### config.mk
export PLATFORM = ihp-sg13g2
export DESIGN_NAME = wide_alu_sequencer
export DESIGN_NICKNAME = d
export VERILOG_FILES = /design/src/rtl/wide_alu_sequencer.sv
export SDC_FILE = /design/constraint.sdc
export NUM_CORES = 1
export LEC_CHECK = 0
export ABC_AREA = 0
export BUFFER_PORTS_ARGS = -buffer_cell sg13g2_buf_2
export CORE_AREA = 30 30 155 219
export CTS_BUF_LIST = sg13g2_buf_4 sg13g2_buf_8
export DETAILED_ROUTE_END_ITERATION = 7
export DIE_AREA = 0 0 185 249
export GPL_TIMING_DRIVEN = 0
export PLACE_DENSITY = 0.85
export SYNTH_ARGS = -nofsm -noshare
export SYNTH_HDL_FRONTEND = slang
export SYNTH_SLANG_ARGS = --single-unit
### constraint.sdc
create_clock -name clk -period 1.3 [get_ports clk]
set_input_delay 0.195 -clock clk [delete_from_list [all_inputs] [get_ports clk]]
set_output_delay 0.195 -clock clk [all_outputs]
set_load 0.01 [all_outputs]
### src/rtl/wide_alu_sequencer.sv
// wide_alu_sequencer: multi-byte add/subtract sequenced LSB-first through a shared 8-bit ALU
// Ports: clk/rstN (async active-low); start/isAdding/firstArg/secondArg request an op;
// busy/done/result/overflow/unsignedOverflow/isZero/sign report it;
// aluFirst/aluSecond/aluIsAdding drive the ALU, aluResult/aluUnsignedOverflow return from it.
module wide_alu_sequencer #(
    parameter int NBYTES = 4
) (
    input  logic                  clk,
    input  logic                  rstN,
    input  logic                  start,
    input  logic                  isAdding,
    input  logic [8*NBYTES-1:0]   firstArg,
    input  logic [8*NBYTES-1:0]   secondArg,
    output logic                  busy,
    output logic                  done,
    output logic [8*NBYTES-1:0]   result,
    output logic                  overflow,
    output logic                  unsignedOverflow,
    output logic                  isZero,
    output logic                  sign,
    output logic [7:0]            aluFirst,
    output logic [7:0]            aluSecond,
    output logic                  aluIsAdding,
    input  logic [7:0]            aluResult,
    input  logic                  aluUnsignedOverflow
);
    localparam int W  = 8 * NBYTES;
    localparam int IW = $clog2(NBYTES);
    localparam logic [1:0] S_IDLE = 2'd0, S_BYTE = 2'd1, S_FIX = 2'd2;
    logic [1:0]    state_q, state_d;
    logic [W-1:0]  a_q, a_d, b_q, b_d, part_q, part_d, result_q, result_d;
    logic [IW-1:0] i_q, i_d;
    logic          op_q, op_d, pend_q, pend_d, c1_q, c1_d, done_q, done_d;
    logic          ovf_q, ovf_d, uovf_q, uovf_d, zero_q, zero_d, sign_q, sign_d;
    logic [IW+2:0] bo;
    logic          adv;
    assign bo = {i_q, 3'b000};
    always_comb begin
        state_d     = state_q;
        a_d         = a_q;
        b_d         = b_q;
        op_d        = op_q;
        i_d         = i_q;
        pend_d      = pend_q;
        c1_d        = c1_q;
        part_d      = part_q;
        done_d      = 1'b0;
        result_d    = result_q;
        ovf_d       = ovf_q;
        uovf_d      = uovf_q;
        zero_d      = zero_q;
        sign_d      = sign_q;
        adv         = 1'b0;
        aluFirst    = 8'h00;
        aluSecond   = 8'h00;
        aluIsAdding = 1'b1;
        case (state_q)
            S_IDLE: if (start) begin
                a_d     = firstArg;
                b_d     = secondArg;
                op_d    = isAdding;
                i_d     = '0;
                pend_d  = 1'b0;
                state_d = S_BYTE;
            end
            S_BYTE: begin
                aluFirst         = a_q[bo +: 8];
                aluSecond        = b_q[bo +: 8];
                aluIsAdding      = op_q;
                part_d[bo +: 8]  = aluResult;
                c1_d             = aluUnsignedOverflow;
                // A pending carry/borrow from the lower byte forces a +/-1 correction pass
                if (pend_q) begin
                    state_d = S_FIX;
                end else begin
                    pend_d = op_q ? aluUnsignedOverflow : ~aluUnsignedOverflow;
                    adv    = 1'b1;
                end
            end
            S_FIX: begin
                aluFirst        = part_q[bo +: 8];
                aluSecond       = 8'h01;
                aluIsAdding     = op_q;
                part_d[bo +: 8] = aluResult;
                pend_d          = op_q ? (c1_q | aluUnsignedOverflow) : ~(c1_q & aluUnsignedOverflow);
                adv             = 1'b1;
            end
            default: state_d = S_IDLE;
        endcase
        if (adv) begin
            if (i_q == IW'(NBYTES - 1)) begin
                state_d  = S_IDLE;
                done_d   = 1'b1;
                result_d = part_d;
                uovf_d   = op_q ? pend_d : ~pend_d;
                zero_d   = (part_d == '0);
                sign_d   = part_d[W-1];
                ovf_d    = op_q ? ((a_q[W-1] & b_q[W-1] & ~part_d[W-1]) | (~a_q[W-1] & ~b_q[W-1] & part_d[W-1]))
                                : ((a_q[W-1] & ~b_q[W-1] & ~part_d[W-1]) | (~a_q[W-1] & b_q[W-1] & part_d[W-1]));
            end else begin
                i_d     = i_q + 1'b1;
                state_d = S_BYTE;
            end
        end
    end
    always_ff @(posedge clk or negedge rstN) begin
        if (!rstN) begin
            state_q  <= S_IDLE;
            a_q      <= '0;
            b_q      <= '0;
            op_q     <= 1'b0;
            i_q      <= '0;
            pend_q   <= 1'b0;
            c1_q     <= 1'b0;
            part_q   <= '0;
            done_q   <= 1'b0;
            result_q <= '0;
            ovf_q    <= 1'b0;
            uovf_q   <= 1'b0;
            zero_q   <= 1'b0;
            sign_q   <= 1'b0;
        end else begin
            state_q  <= state_d;
            a_q      <= a_d;
            b_q      <= b_d;
            op_q     <= op_d;
            i_q      <= i_d;
            pend_q   <= pend_d;
            c1_q     <= c1_d;
            part_q   <= part_d;
            done_q   <= done_d;
            result_q <= result_d;
            ovf_q    <= ovf_d;
            uovf_q   <= uovf_d;
            zero_q   <= zero_d;
            sign_q   <= sign_d;
        end
    end
    assign busy             = (state_q != S_IDLE);
    assign done             = done_q;
    assign result           = result_q;
    assign overflow         = ovf_q;
    assign unsignedOverflow = uovf_q;
    assign isZero           = zero_q;
    assign sign             = sign_q;
endmodule

### Yosys cells after proc, flatten, opt, wreduce, memory -nomap -nowiden

Index checks and enable logic that the tools add are counted.

* flip-flop bits (word level): 140
* output and inout port bits: 55
* word-level logic and storage cells: 77

* $add $sub $neg: 2
* eq/ne operators: 6
* shift operators: 5
* multiplexer cells: 25
* bitwise logic cells: 18
* reduce and logical (&&, ||, !) cells: 7

Operators with widths (count)
* 32-bit by 6-bit indexed part select with 8-bit output: 3
* 32-bit bitwise mux: 1
* 32-bit zero test: 1
* 32-bit 2-to-1 mux: 1
* 8-bit case mux with 2 select lines: 2
* 8-bit by 7-bit variable shift with 32-bit output, first input constant: 1
* 8-bit by 7-bit indexed part select with 32-bit output: 1
* 2-bit 2-to-1 mux: 7
* 1-bit 2-to-1 mux: 11
* 1-bit AND: 9
* 5-bit negator with 7-bit output: 1
* 3-bit != test, second input constant: 2
* 1-bit NOT: 6
* 2-bit case mux with 3 select lines: 1
* 2-bit equality test, second input constant: 2
* 2-bit AND reduction: 2
* 1-bit OR: 3
* 1-bit case mux with 3 select lines: 1
* 3-bit AND reduction: 1
* 2-bit by 1-bit adder with 2-bit output, second input constant: 1
* 2-bit by 1-bit equality test with 1-bit output, second input constant: 1
* 2-bit zero test: 1
* 2-bit != test, second input constant: 1
* 1-bit case mux with 2 select lines: 1
* other kinds (2): 2

### Depth between registers and ports, before layout

Gate-level depths: netlist of run 1.

* word-level depth: 8
* gate-level depth with buffers: 8

### Worst setup path before layout of run 1

No wires, ideal clock.

* path type: flip-flop to flip-flop
* start: register state_q[0]
* end: register zero_q (netlist: isZero)
* arrival: 1269 ps
* required time: 1172 ps
* slack: -96 ps
* stages on the path, launching flop included: 8
* cells stage by stage: dfrbpq_1 > buf_16 > xor2_1 > nor2b_1 > buf_4 > mux2_2 > or4_1 > o21ai_1

* word-level cells in the longest chain between the ends: 4
* elaborated cells on any way between the ends: 7

RTL lines
* start: declaration: RTL line 30 `logic [1:0] state_q, state_d;`
* start signal: assignment: RTL line 123 `state_q <= state_d;`
* 2-bit by 1-bit equality test with 1-bit output / 2-bit equality test (equally long branches): RTL line 57 `case (state_q)`
* 2-bit OR reduction (no source line) (*)
* 32-bit 2-to-1 mux (*)
* named net part_d[31]: RTL line 31 `logic [W-1:0] a_q, a_d, b_q, b_d, part_q, part_d, result_q, result_d;`
* 32-bit zero test (*): RTL line 96 `zero_d = (part_d == '0);`
* end signal: assignment: RTL line 135 `zero_q <= zero_d;`
* end: declaration: RTL line 34 `logic ovf_q, ovf_d, uovf_q, uovf_d, zero_q, zero_d, sign_q, sign_d;`

The timed path passes the listed nets; every way through them passes the cells marked *.
A chain may end at the register's enable or synchronous reset.

### Final worst setup path of run 1

* start: register i_q[0]
* end: output port aluFirst[7]

* word-level cells in the longest chain between the ends: 2
* elaborated cells on any way between the ends: 3

RTL lines
* start: declaration: RTL line 32 `logic [IW-1:0] i_q, i_d;`
* start signal: assignment: RTL line 127 `i_q <= i_d;`
* 32-bit by 6-bit indexed part select with 8-bit output (on tied branches): RTL line 81, 67
* 8-bit case mux with 2 select lines (*): RTL line 57
* end: declaration: RTL line 21 `output logic [7:0] aluFirst,`

Every way passes the cells marked *; elsewhere a longest branch is shown, timed or not.

==> results of run 1 <==
[logic make-up after synthesis]
kind of cell | synth area share
and+or+nand+nor | 0.0527
xor gates and xnor gates | 0.00255
DFF | 0.599
AOI/OAI and AO/OA | 0.0324
muxes | 0.279
buffers and inverters | 0.0343
[worst min-delay path by stage]
stage	startpoint	end	slack, ns	depth (start not counted)
floorplan	rstN	a_q[0]$_DFFE_PN0P_	0.29	0
global placement	result[30]$_DFFE_PN0P_	result[30]$_DFFE_PN0P_	0.28	2
detailed placement	result[27]$_DFFE_PN0P_	result[27]$_DFFE_PN0P_	0.28	2
CTS	firstArg[11]	a_q[11]$_DFFE_PN0P_	0.07	2
global route	firstArg[13]	a_q[13]$_DFFE_PN0P_	0.04	2
finish	firstArg[11]	a_q[11]$_DFFE_PN0P_	0.08	2
[where the power goes]
part           total, mW  switching [mW]  internal [mW]
Sequential          9.70           0.921           8.78
Clock               4.20            1.43           2.78
Combinational       8.48            3.34           5.14
[critical path: stages, from the launching register on]
cell and delay [ns]:
dfrbpq_2 0.22, buf_8 0.09, buf_16 0.07, buf_1 0.11
mux4_1 0.27, a22oi_1 0.12, inv_1 0.05, buf_2 0.09
[sequential cells by signal (all words and copies together), names as in the netlist, 2 cells and up]
signal and count:
state_q 2, b_q 32, a_q 32, i_q 2, result 32, part_q 32
[repair_timing]
action | CTS | global route
setup buffers | 24 | 29
hold endpoints to repair | 0 | 0
pin swaps | 10 | 10
resized for setup | 106 | 56
setup endpoints to repair | 141 | 103
[per-layer routing]
| metal | vias to the layer above | global-route usage | share of wire |
|---|---|---|---|
| Metal1 | 2304 | - | - |
| Metal2 | 2399 | 0.220 | 0.55 |
| Metal3 | 237 | 0.111 | 0.37 |
| Metal4 | 2 | 0.0131 | 0.080 |
| Metal5 | - | 0 | 0.000033 |
[through the flow]
| step | area (um^2) | power [mW] | hold slack [ns] | util |
|---|---|---|---|---|
| 2_1_floorplan | 11400 | 13.6 | 0.287 | - |
| 3_3_place_gp | 12600 | 15.5 | 0.277 | 0.545 |
| 3_5_place_dp | 12900 | 16.0 | 0.279 | 0.561 |
| 4_1_cts | 14900 | 21.3 | 0.0671 | 0.648 |
| 5_1_grt | 15600 | 23.2 | 0.0352 | 0.679 |
| 6_report | 15600 | 22.4 | 0.0832 | 0.679 |
[layout make-up]
type,instances,area [um^2]
Fill cell,930,7390
Multi-Input combinational cell,253,4180
Inverter,14,88.9
Buffer,28,597
Clock inverter,11,59.9
Sequential cell,139,6820
Timing Repair Buffer,228,2740
Clock buffer,49,1160
[synthesized netlist by cell type]
cell type,instances
a21o_1,3
a21oi_1,4
a22oi_1,12
and2_1,9
buf_1,20
buf_16,1
buf_2,6
buf_4,3
buf_8,1
dfrbpq_1,139
inv_1,13
inv_2,1
mux2_1,122
mux2_2,2
mux4_1,24
nand2_1,19
nand2_2,1
nand2b_1,7
nand3_1,1
nand3b_1,4
nand4_1,2
nor2_1,5
nor2b_1,5
nor3_1,4
nor4_1,4
o21ai_1,18
or2_1,2
or4_1,3
xnor2_1,1
xor2_1,1
==> results.ini, run 1 <==
[run_status]
outcome = finished, violations left
violations = max-fanout violations, negative setup slack

[synthesis]
synthTopCellsByArea = dfrbpq_1 60%, mux2_1 19%, mux4_1 8.0%
postSynthAreaPerCell_um2 = 26.0
ys_warn_count = 1
synth.distinct_cells = 30
yosysTopAreaCell = dfrbpq_1
mappedNetlistNets = 514
synth_cells = 437
yosysSeqAreaShare = 0.599
syn_area_mm2 = 0.0114
synth-seq-cells = 139
netlist.area_leader.share = 0.599

[detailed_routing]
first_iter_violations = 373
drc = 0
wl_metal2_um = 16400
final_antenna_net_count = 0
num_vias = 4942
wl_metal4_um = 2410
avgRoutedWirePerCell_um = 41.7
avgViaCountPerCell = 6.84
first_pass_iters = 4
routed_wl_um = 30100
wl_metal3_um = 11200

[global_route]
grt-ovfl-total = 0
antenna_found_initial = 0
grt_pass1_wl_um = 41200
grt_pass1_vias = 5101
grt_use_total = 0.0829
grt_max_degree = 17

[power]
leakage_nw = 635
power_density_mw_per_mm2 = 1430
vdd_drop_max_v = 0.0175

[sta]
slew_viol_final = 0
finalCriticalPeriod_ns = 1.52
worst-slew-pin-transition_ns = 0.284
drv_fanout = 1
fmax_mhz = 660
hold_viol_final = 0
relSlewSlack = 0.887
finalSetupTns_ns = -4.94
finalClockSkew_ns = 0.0110
period_share = 1.17
setup_viol = 50
rsz0062_at_grt = true
layout_setup_ws_ns = -0.215

[setup_path]
crit_start = i_q[0]$_DFF_PN0_
cp-endpoint = aluFirst[7]
worst_setup_path_end_kind = output pin
worst_ep_required_time_ns = 1.11
ff2ff_path_depth = 8
reg2reg_to = isZero$_DFFE_PN0P_
startpoint_type = flop
r2r_setup_slack_ns = -0.22
cp.arrival_ns = 1.32
crit_type = flop to output pin
r2r-start = i_q[1]$_DFF_PN0_
worstPathMaxFanout = 5

[final_layout]
final_common_cell = buf_2
instances_no_fill = 722
antennaDiodeCount = 0
fin_nets = 790
drive_above_1_share = 0.359
synthToLayoutAreaGrowth_pct = 37.6
final_cell_mix = 141 x buf_2, 135 x dfrbpq_1, 122 x mux2_1

[floorplanning]
die_w_um = 185
nWellTaps = 0
core_mm2 = 0.0230
io_pins = 132
dieArea_mm2 = 0.0461
die_h_um = 249
rows = 49
initial_utilization = 0.493

[run]
drv_cap = 0

[clocking]
hold_buffers = 0
cts_sinks = 139
root_buffer = buf_8
clock_latency_ns = 0.30
cts_buffers = 49
htreeDepth = 5
clkSlewWorstSetupHoldPaths_ns = 0.03
cts_buffer_depth = 3
tritoncts = done

[min_path]
hold_class = primary input to flop

[placement]
dp_slack_ns = -0.724
dp_cells = 618
port_buffers = 131
globalplace.congestion = 0.518
dp_hpwl_um = 21200

(Power assumes the default switching activity.)
==> inputs of run 2 (changes only) <==
--- a/config.mk
+++ b/config.mk
@@ -5,14 +5,15 @@
 export SDC_FILE = /design/constraint.sdc
 export NUM_CORES = 1
 export LEC_CHECK = 0
-export ABC_AREA = 0
+export ABC_AREA = 1
 export BUFFER_PORTS_ARGS = -buffer_cell sg13g2_buf_2
-export CORE_AREA = 30 30 155 219
+export CORE_AREA = 30 30 155 220
 export CTS_BUF_LIST = sg13g2_buf_4 sg13g2_buf_8
 export DETAILED_ROUTE_END_ITERATION = 7
-export DIE_AREA = 0 0 185 249
+export DIE_AREA = 0 0 185 250
 export GPL_TIMING_DRIVEN = 0
 export PLACE_DENSITY = 0.85
+export SKIP_LAST_GASP = 1
 export SYNTH_ARGS = -nofsm -noshare
 export SYNTH_HDL_FRONTEND = slang
 export SYNTH_SLANG_ARGS = --single-unit
==> run 2 against run 1 <==
Power up 3.4%. First-iteration DRC count up 87%. Area after synthesis up 0.80%. Sequential share of layout area down 2.5 points. Die area up 0.40%. Design area up 6.1%. Largest cell class unchanged. The run still ends with max-fanout violations, negative setup slack unresolved. Final cell count up 27%. Non-clock buffer count up 27. Utilization up 2.7 points. Clock skew down 0.0014 ns. Clock-buffer cell count unchanged.
==> results.ini, run 2 <==
[run_status]
outcome = finished, violations left
violations = max-fanout violations, negative setup slack

[min_path]
holdPathEnd = b_q[20]$_DFFE_PN0P_
hold_path_depth = 2
worstHoldStart = secondArg[20]
hold_class = primary input to flop

[power]
report.power.total_mw = 23.1
swShare = 0.300
internal_power_mw = 16.2
comb_power_share = 0.398
seq_power_share = 0.416
p_sw_mw = 6.95
leakage_nw = 633
power.share.clock = 0.185
power_density_mw_per_mm2 = 1390
vdd_drop_max_v = 0.0213

[floorplanning]
dieArea_mm2 = 0.0463
rows = 50
initial_utilization = 0.487
core_mm2 = 0.0235
nWellTaps = 0
die_w_um = 185
io_pins = 132
die_h_um = 250

[synthesis]
synth_common_cells = 139 x dfrbpq_1, 65 x mux2_1, 65 x nand2_1
netlist.area_leader.share = 0.595
syn_area_mm2 = 0.0115
yosysSeqAreaShare = 0.595
synth.distinct_cells = 25
mappedNetlistNets = 682
synth_most_common_cell = dfrbpq_1
synth-seq-cells = 139
ys_warn_count = 1
yosysTopAreaCell = dfrbpq_1
synth_cells = 605
synth_ff_type = dfrbpq_1
synthTopCellsByArea = dfrbpq_1 59%, mux2_1 10%, a22oi_1 4.5%
postSynthAreaPerCell_um2 = 18.9

[clocking]
tritoncts = done
hold_buffers = 0
clkSlewWorstSetupHoldPaths_ns = 0.03
htreeDepth = 5
cts_buffers = 49
cts_buffer_depth = 3
cts_sinks = 139
clock_latency_ns = 0.31
root_buffer = buf_8

[detailed_routing]
avgViaCountPerCell = 6.89
num_vias = 6302
avgRoutedWirePerCell_um = 40.2
final_antenna_net_count = 0
routed_wl_um = 36700
drc = 0
first_pass_iters = 5
first_iter_violations = 699

[sta]
setup_viol = 51
relSlewSlack = 0.882
layout_setup_ws_ns = -0.319
hold_viol_final = 0
finalCriticalPeriod_ns = 1.62
worst-slew-pin-transition_ns = 0.295
period_share = 1.25
rsz0062_at_grt = true
slew_viol_final = 0
finalClockSkew_ns = 0.00952
fmax_mhz = 618
drv_fanout = 1

[final_layout]
synthToLayoutAreaGrowth_pct = 44.9
design_area_mm2 = 0.0166
drive_above_1_share = 0.376
fin_nets = 982
antennaDiodeCount = 0
final_common_cell = buf_2
final_cell_mix = 139 x buf_2, 135 x dfrbpq_1, 78 x buf_1

[setup_path]
crit_type = flop to output pin
worst_setup_path_end_kind = output pin
r2r-start = state_q[0]$_DFFE_PN0P_
startpoint_type = flop
worstPathMaxFanout = 8
reg2reg_to = isZero$_DFFE_PN0P_
cp.arrival_ns = 1.42
worst_ep_required_time_ns = 1.11
ff2ff_path_depth = 14
r2r_setup_slack_ns = -0.27

[global_route]
metal4_usage = 0.0299
busiest_layer = Metal2
antenna_found_initial = 0
grt_max_degree = 17
grtUsagemetal2 = 0.247
grt_pass1_wl_um = 48200
grt_use_total = 0.0978
use_metal3 = 0.130
grt_pass1_vias = 5770
grt-ovfl-total = 0

[placement]
placed_area_mm2 = 0.0131
port_buffers = 131
globalplace.congestion = 0.564
dp_hpwl_um = 23200

[run]
drv_cap = 0

[run 2: cell types whose count changed after synthesis, moves of 35 or more]
cell	change
a21oi_1	+50
inv_1	+39
mux2_1	-57
nor2_1	+35
nand2_1	+46
a22oi_1	+36
[run 2: logic make-up (layout without fill, tap and decap cells)]
kind of cell / after synthesis / after routing / synth area share
compound gates: 116 / 116 / 0.0998
flops: 139 / 139 / 0.595
xor+xnor: 3 / 3 / 0.00380
simple gates: 193 / 193 / 0.140
buf+inv: 89 / 398 / 0.0591
mux: 65 / 65 / 0.103
[run 2: cell type report]
cell class                 instances  area, um^2
fill                             881        6900
sequential                       139        6820
multi-input combinational        377        4250
timing repair buffer             253        3170
clock buffer                      49        1160
buffer                            30         802
inverter                          55         348
clock inverter                    11        59.9
[run 2: worst max path at each step]
stage                                      start                     end  slack [ns]  cells past startpoint
after floorplan           state_q[0]$_DFFE_PN0P_      isZero$_DFFE_PN0P_        0.15                     11
after global routing            i_q[1]$_DFF_PN0_             aluFirst[1]       -0.38                     11
final                           i_q[0]$_DFF_PN0_             aluFirst[7]       -0.32                      9
after detailed placement        i_q[1]$_DFF_PN0_             aluFirst[7]       -0.49                      9
after global placement                      rstN  result[31]$_DFFE_PN0P_       -0.75                      1
after CTS                       i_q[0]$_DFF_PN0_             aluFirst[7]       -0.26                      9
[run 2: what timing repair did]
| action | in CTS | in global routing |
|---|---|---|
| setup endpoints to repair | 69 | 61 |
| pin swaps | 27 | 48 |
| setup buffers | 32 | 33 |
| resized for setup | 120 | 115 |
[run 2: worst max-delay path, stage by stage, from the launching register on]
cell,delay (ns)
dfrbpq_2,0.21
buf_1,0.09
nor2_2,0.05
buf_8,0.09
buf_16,0.07
buf_16,0.07
a22oi_1,0.16
a21oi_2,0.12
or2_1,0.15
buf_2,0.10
[run 2: metrics by stage]
stage          TNS [ns]  setup slack, ns  hold slack [ns]  std cells  utilization
3_5_place_dp     -18.00           -0.494            0.281        794        0.556
4_1_cts           -3.66           -0.256           0.0622        884        0.654
2_1_floorplan         0            0.151            0.254        605            -
3_3_place_gp    -101.70           -0.751            0.278        736        0.538
6_report          -5.47           -0.319           0.0739        914        0.706
5_1_grt           -9.45           -0.382           0.0411        914        0.706
[run 2: power by group through the flow]
stage	Combinational (mW)	Clock [mW]	Sequential, mW
floorplan	3.64	0	9.35
global placement	5.53	0	9.45
detailed placement	5.99	0	9.49
CTS	7.45	4.20	9.51
global route	9.75	4.47	9.77
finish	9.22	4.28	9.64
[run 2: layer usage]
layer   share of wire  routed length, um
Metal5         0.0033                121
Metal4           0.15               5450
Metal3           0.37              13600
Metal2           0.48              17600
==> inputs of run 3 (changes only) <==
--- a/config.mk
+++ b/config.mk
@@ -7,11 +7,13 @@
 export LEC_CHECK = 0
 export ABC_AREA = 1
 export BUFFER_PORTS_ARGS = -buffer_cell sg13g2_buf_2
+export CAP_MARGIN = 20
 export CORE_AREA = 30 30 155 220
 export CTS_BUF_LIST = sg13g2_buf_4 sg13g2_buf_8
 export DETAILED_ROUTE_END_ITERATION = 7
 export DIE_AREA = 0 0 185 250
 export GPL_TIMING_DRIVEN = 0
+export MAX_ROUTING_LAYER = Metal4
 export PLACE_DENSITY = 0.85
 export SKIP_LAST_GASP = 1
 export SYNTH_ARGS = -nofsm -noshare
==> run 3 against run 2 <==
The run still ends with max-fanout violations, negative setup slack unresolved. Sequential power increased by 0.5%. Final cell count increased by 0.55%. Combinational power increased by 5.5%. Design area increased by 1.1%. Clock-buffer cell count unchanged. Die area unchanged. Power increased by 2.8%. Critical path type unchanged.
==> results.ini, run 3 (synthesis results as in run 2) <==
[run_status]
outcome = finished, violations left
violations = max-fanout violations, negative setup slack

[sta]
finalClockSkew_ns = 0.0103
rsz0062_at_grt = true
relSlewSlack = 0.879
fmax_mhz = 610
worst-slew-pin-transition_ns = 0.304
holdWs_ns = 0.0764
layout_setup_ws_ns = -0.340
slew_viol_final = 0
period_share = 1.26
hold_viol_final = 0
drv_fanout = 1
setup_viol = 62
finalCriticalPeriod_ns = 1.64

[clocking]
clock_latency_ns = 0.31
cts_sinks = 139
root_buffer = buf_8
tritoncts = done
clkSlewWorstSetupHoldPaths_ns = 0.03
hold_buffers = 0
cts_buffers = 49
cts_buffer_depth = 3
htreeDepth = 5

[global_route]
antenna_found_initial = 0
grt_use_total = 0.135
grt-ovfl-total = 0
grt_pass1_vias = 5773
grt_pass1_wl_um = 48300
grt_max_degree = 17

[placement]
dp_hpwl_um = 23200
globalplace.congestion = 0.706
dp_cells = 794
port_buffers = 131
dp_slack_ns = -0.494

[power]
leakage_nw = 625
power.share.clock = 0.183
report.power.total_mw = 23.8
seq_power_share = 0.408
power_density_mw_per_mm2 = 1420
swShare = 0.309
p_sw_mw = 7.36
comb_power_share = 0.409
internal_power_mw = 16.4
vdd_drop_max_v = 0.0321

[final_layout]
final_common_cell = buf_2
drive_above_1_share = 0.382
synthToLayoutAreaGrowth_pct = 46.5
final_cell_mix = 138 x buf_2, 135 x dfrbpq_1, 82 x buf_1
instances_no_fill = 919
fin_nets = 987
antennaDiodeCount = 0

[setup_path]
crit_start = i_q[0]$_DFF_PN0_
crit_type = flop to output pin
r2r_setup_slack_ns = -0.25
startpoint_type = flop
worst_ep_required_time_ns = 1.11
path_cells = buf_1 > nor2_2 > buf_8 > buf_16 > buf_16 > a22oi_1 > a21oi_2 > or2_1 > buf_2
slowest_stage = dfrbpq_2
slowest_delay_ns = 0.21
ff2ff_path_depth = 14
worst_setup_path_end_kind = output pin
reg2reg_to = isZero$_DFFE_PN0P_
cpMostUsedCell = buf_16
cp.arrival_ns = 1.44
r2r-start = state_q[0]$_DFFE_PN0P_
worstPathMaxFanout = 8

[min_path]
hold_class = primary input to flop
hold_path_depth = 2
holdPathEnd = b_q[20]$_DFFE_PN0P_
worstHoldStart = secondArg[20]

[floorplanning]
nWellTaps = 0
die_w_um = 185
die_h_um = 250
dieArea_mm2 = 0.0463
core_mm2 = 0.0235
rows = 50
initial_utilization = 0.487
io_pins = 132

[detailed_routing]
routed_wl_um = 39700
final_antenna_net_count = 0
drc = 0
wl_metal3_um = 14600
wl_metal2_um = 18700
first_pass_iters = 5
num_vias = 6609
first_iter_violations = 641
wl_metal4_um = 6430
avgViaCountPerCell = 7.19
avgRoutedWirePerCell_um = 43.2

[run]
drv_cap = 0

==> run 3: changes by cell type in the layout (fill, tap and decap cells not counted), sizes merged <==
cell,delta
buf,+5
==> run 3: critical path: cells and delay by family, from the launching register on <==
family | cells | cell delay (ns)
flops | 1 | 0.21
compound gates | 2 | 0.27
simple gates | 2 | 0.22
buf+inv | 5 | 0.44
==> run 3: how the worst max path moves through the flow <==
stage	end	depth (start not counted)
3_3_place_gp	result[31]$_DFFE_PN0P_	1
5_1_grt	aluFirst[7]	9
2_1_floorplan	isZero$_DFFE_PN0P_	11
4_1_cts	aluFirst[7]	9
3_5_place_dp	aluFirst[7]	9
6_report	aluFirst[7]	9
==> run 3: layout make-up <==
| type | count | area (um^2) |
|---|---|---|
| Buffer | 30 | 853 |
| Clock inverter | 11 | 59.9 |
| Timing Repair Buffer | 258 | 3280 |
| Clock buffer | 49 | 1160 |
| Inverter | 55 | 348 |
| Fill cell | 874 | 6720 |
| Multi-Input combinational cell | 377 | 4270 |
| Sequential cell | 139 | 6820 |
==> run 3: power groups by stage <==
| stage | sequential, mW | combinational (mW) | clock (mW) |
|---|---|---|---|
| 2_1_floorplan | 9.35 | 3.64 | 0 |
| 3_3_place_gp | 9.45 | 5.53 | 0 |
| 3_5_place_dp | 9.49 | 5.99 | 0 |
| 4_1_cts | 9.51 | 7.45 | 4.20 |
| 5_1_grt | 9.82 | 10.2 | 4.51 |
| 6_report | 9.69 | 9.73 | 4.36 |
==> run 3: per-stage QoR <==
| stage | utilization | setup TNS [ns] | cell area, um^2 |
|---|---|---|---|
| after floorplan | - | 0 | 11500 |
| after global placement | 0.538 | -101.70 | 12600 |
| after detailed placement | 0.556 | -18.00 | 13100 |
| after CTS | 0.654 | -3.66 | 15400 |
| after global routing | 0.714 | -10.45 | 16800 |
| final | 0.714 | -7.01 | 16800 |
==> run 3: timing repair <==
item / CTS / global route
pin swaps: 27 / 50
gates resized for setup: 120 / 128
setup buffers: 32 / 38
setup endpoints to repair: 69 / 61
gates cloned: 0 / 0
==> run 3: layer usage <==
layer | track usage | part of all wire | up-vias
Metal2 | 0.247 | 0.47 | 3183
Metal1 | - | - | 2782
Metal3 | 0.130 | 0.37 | 644
Metal4 | 0.0304 | 0.16 | 0
Metal5 | - | 0 | -
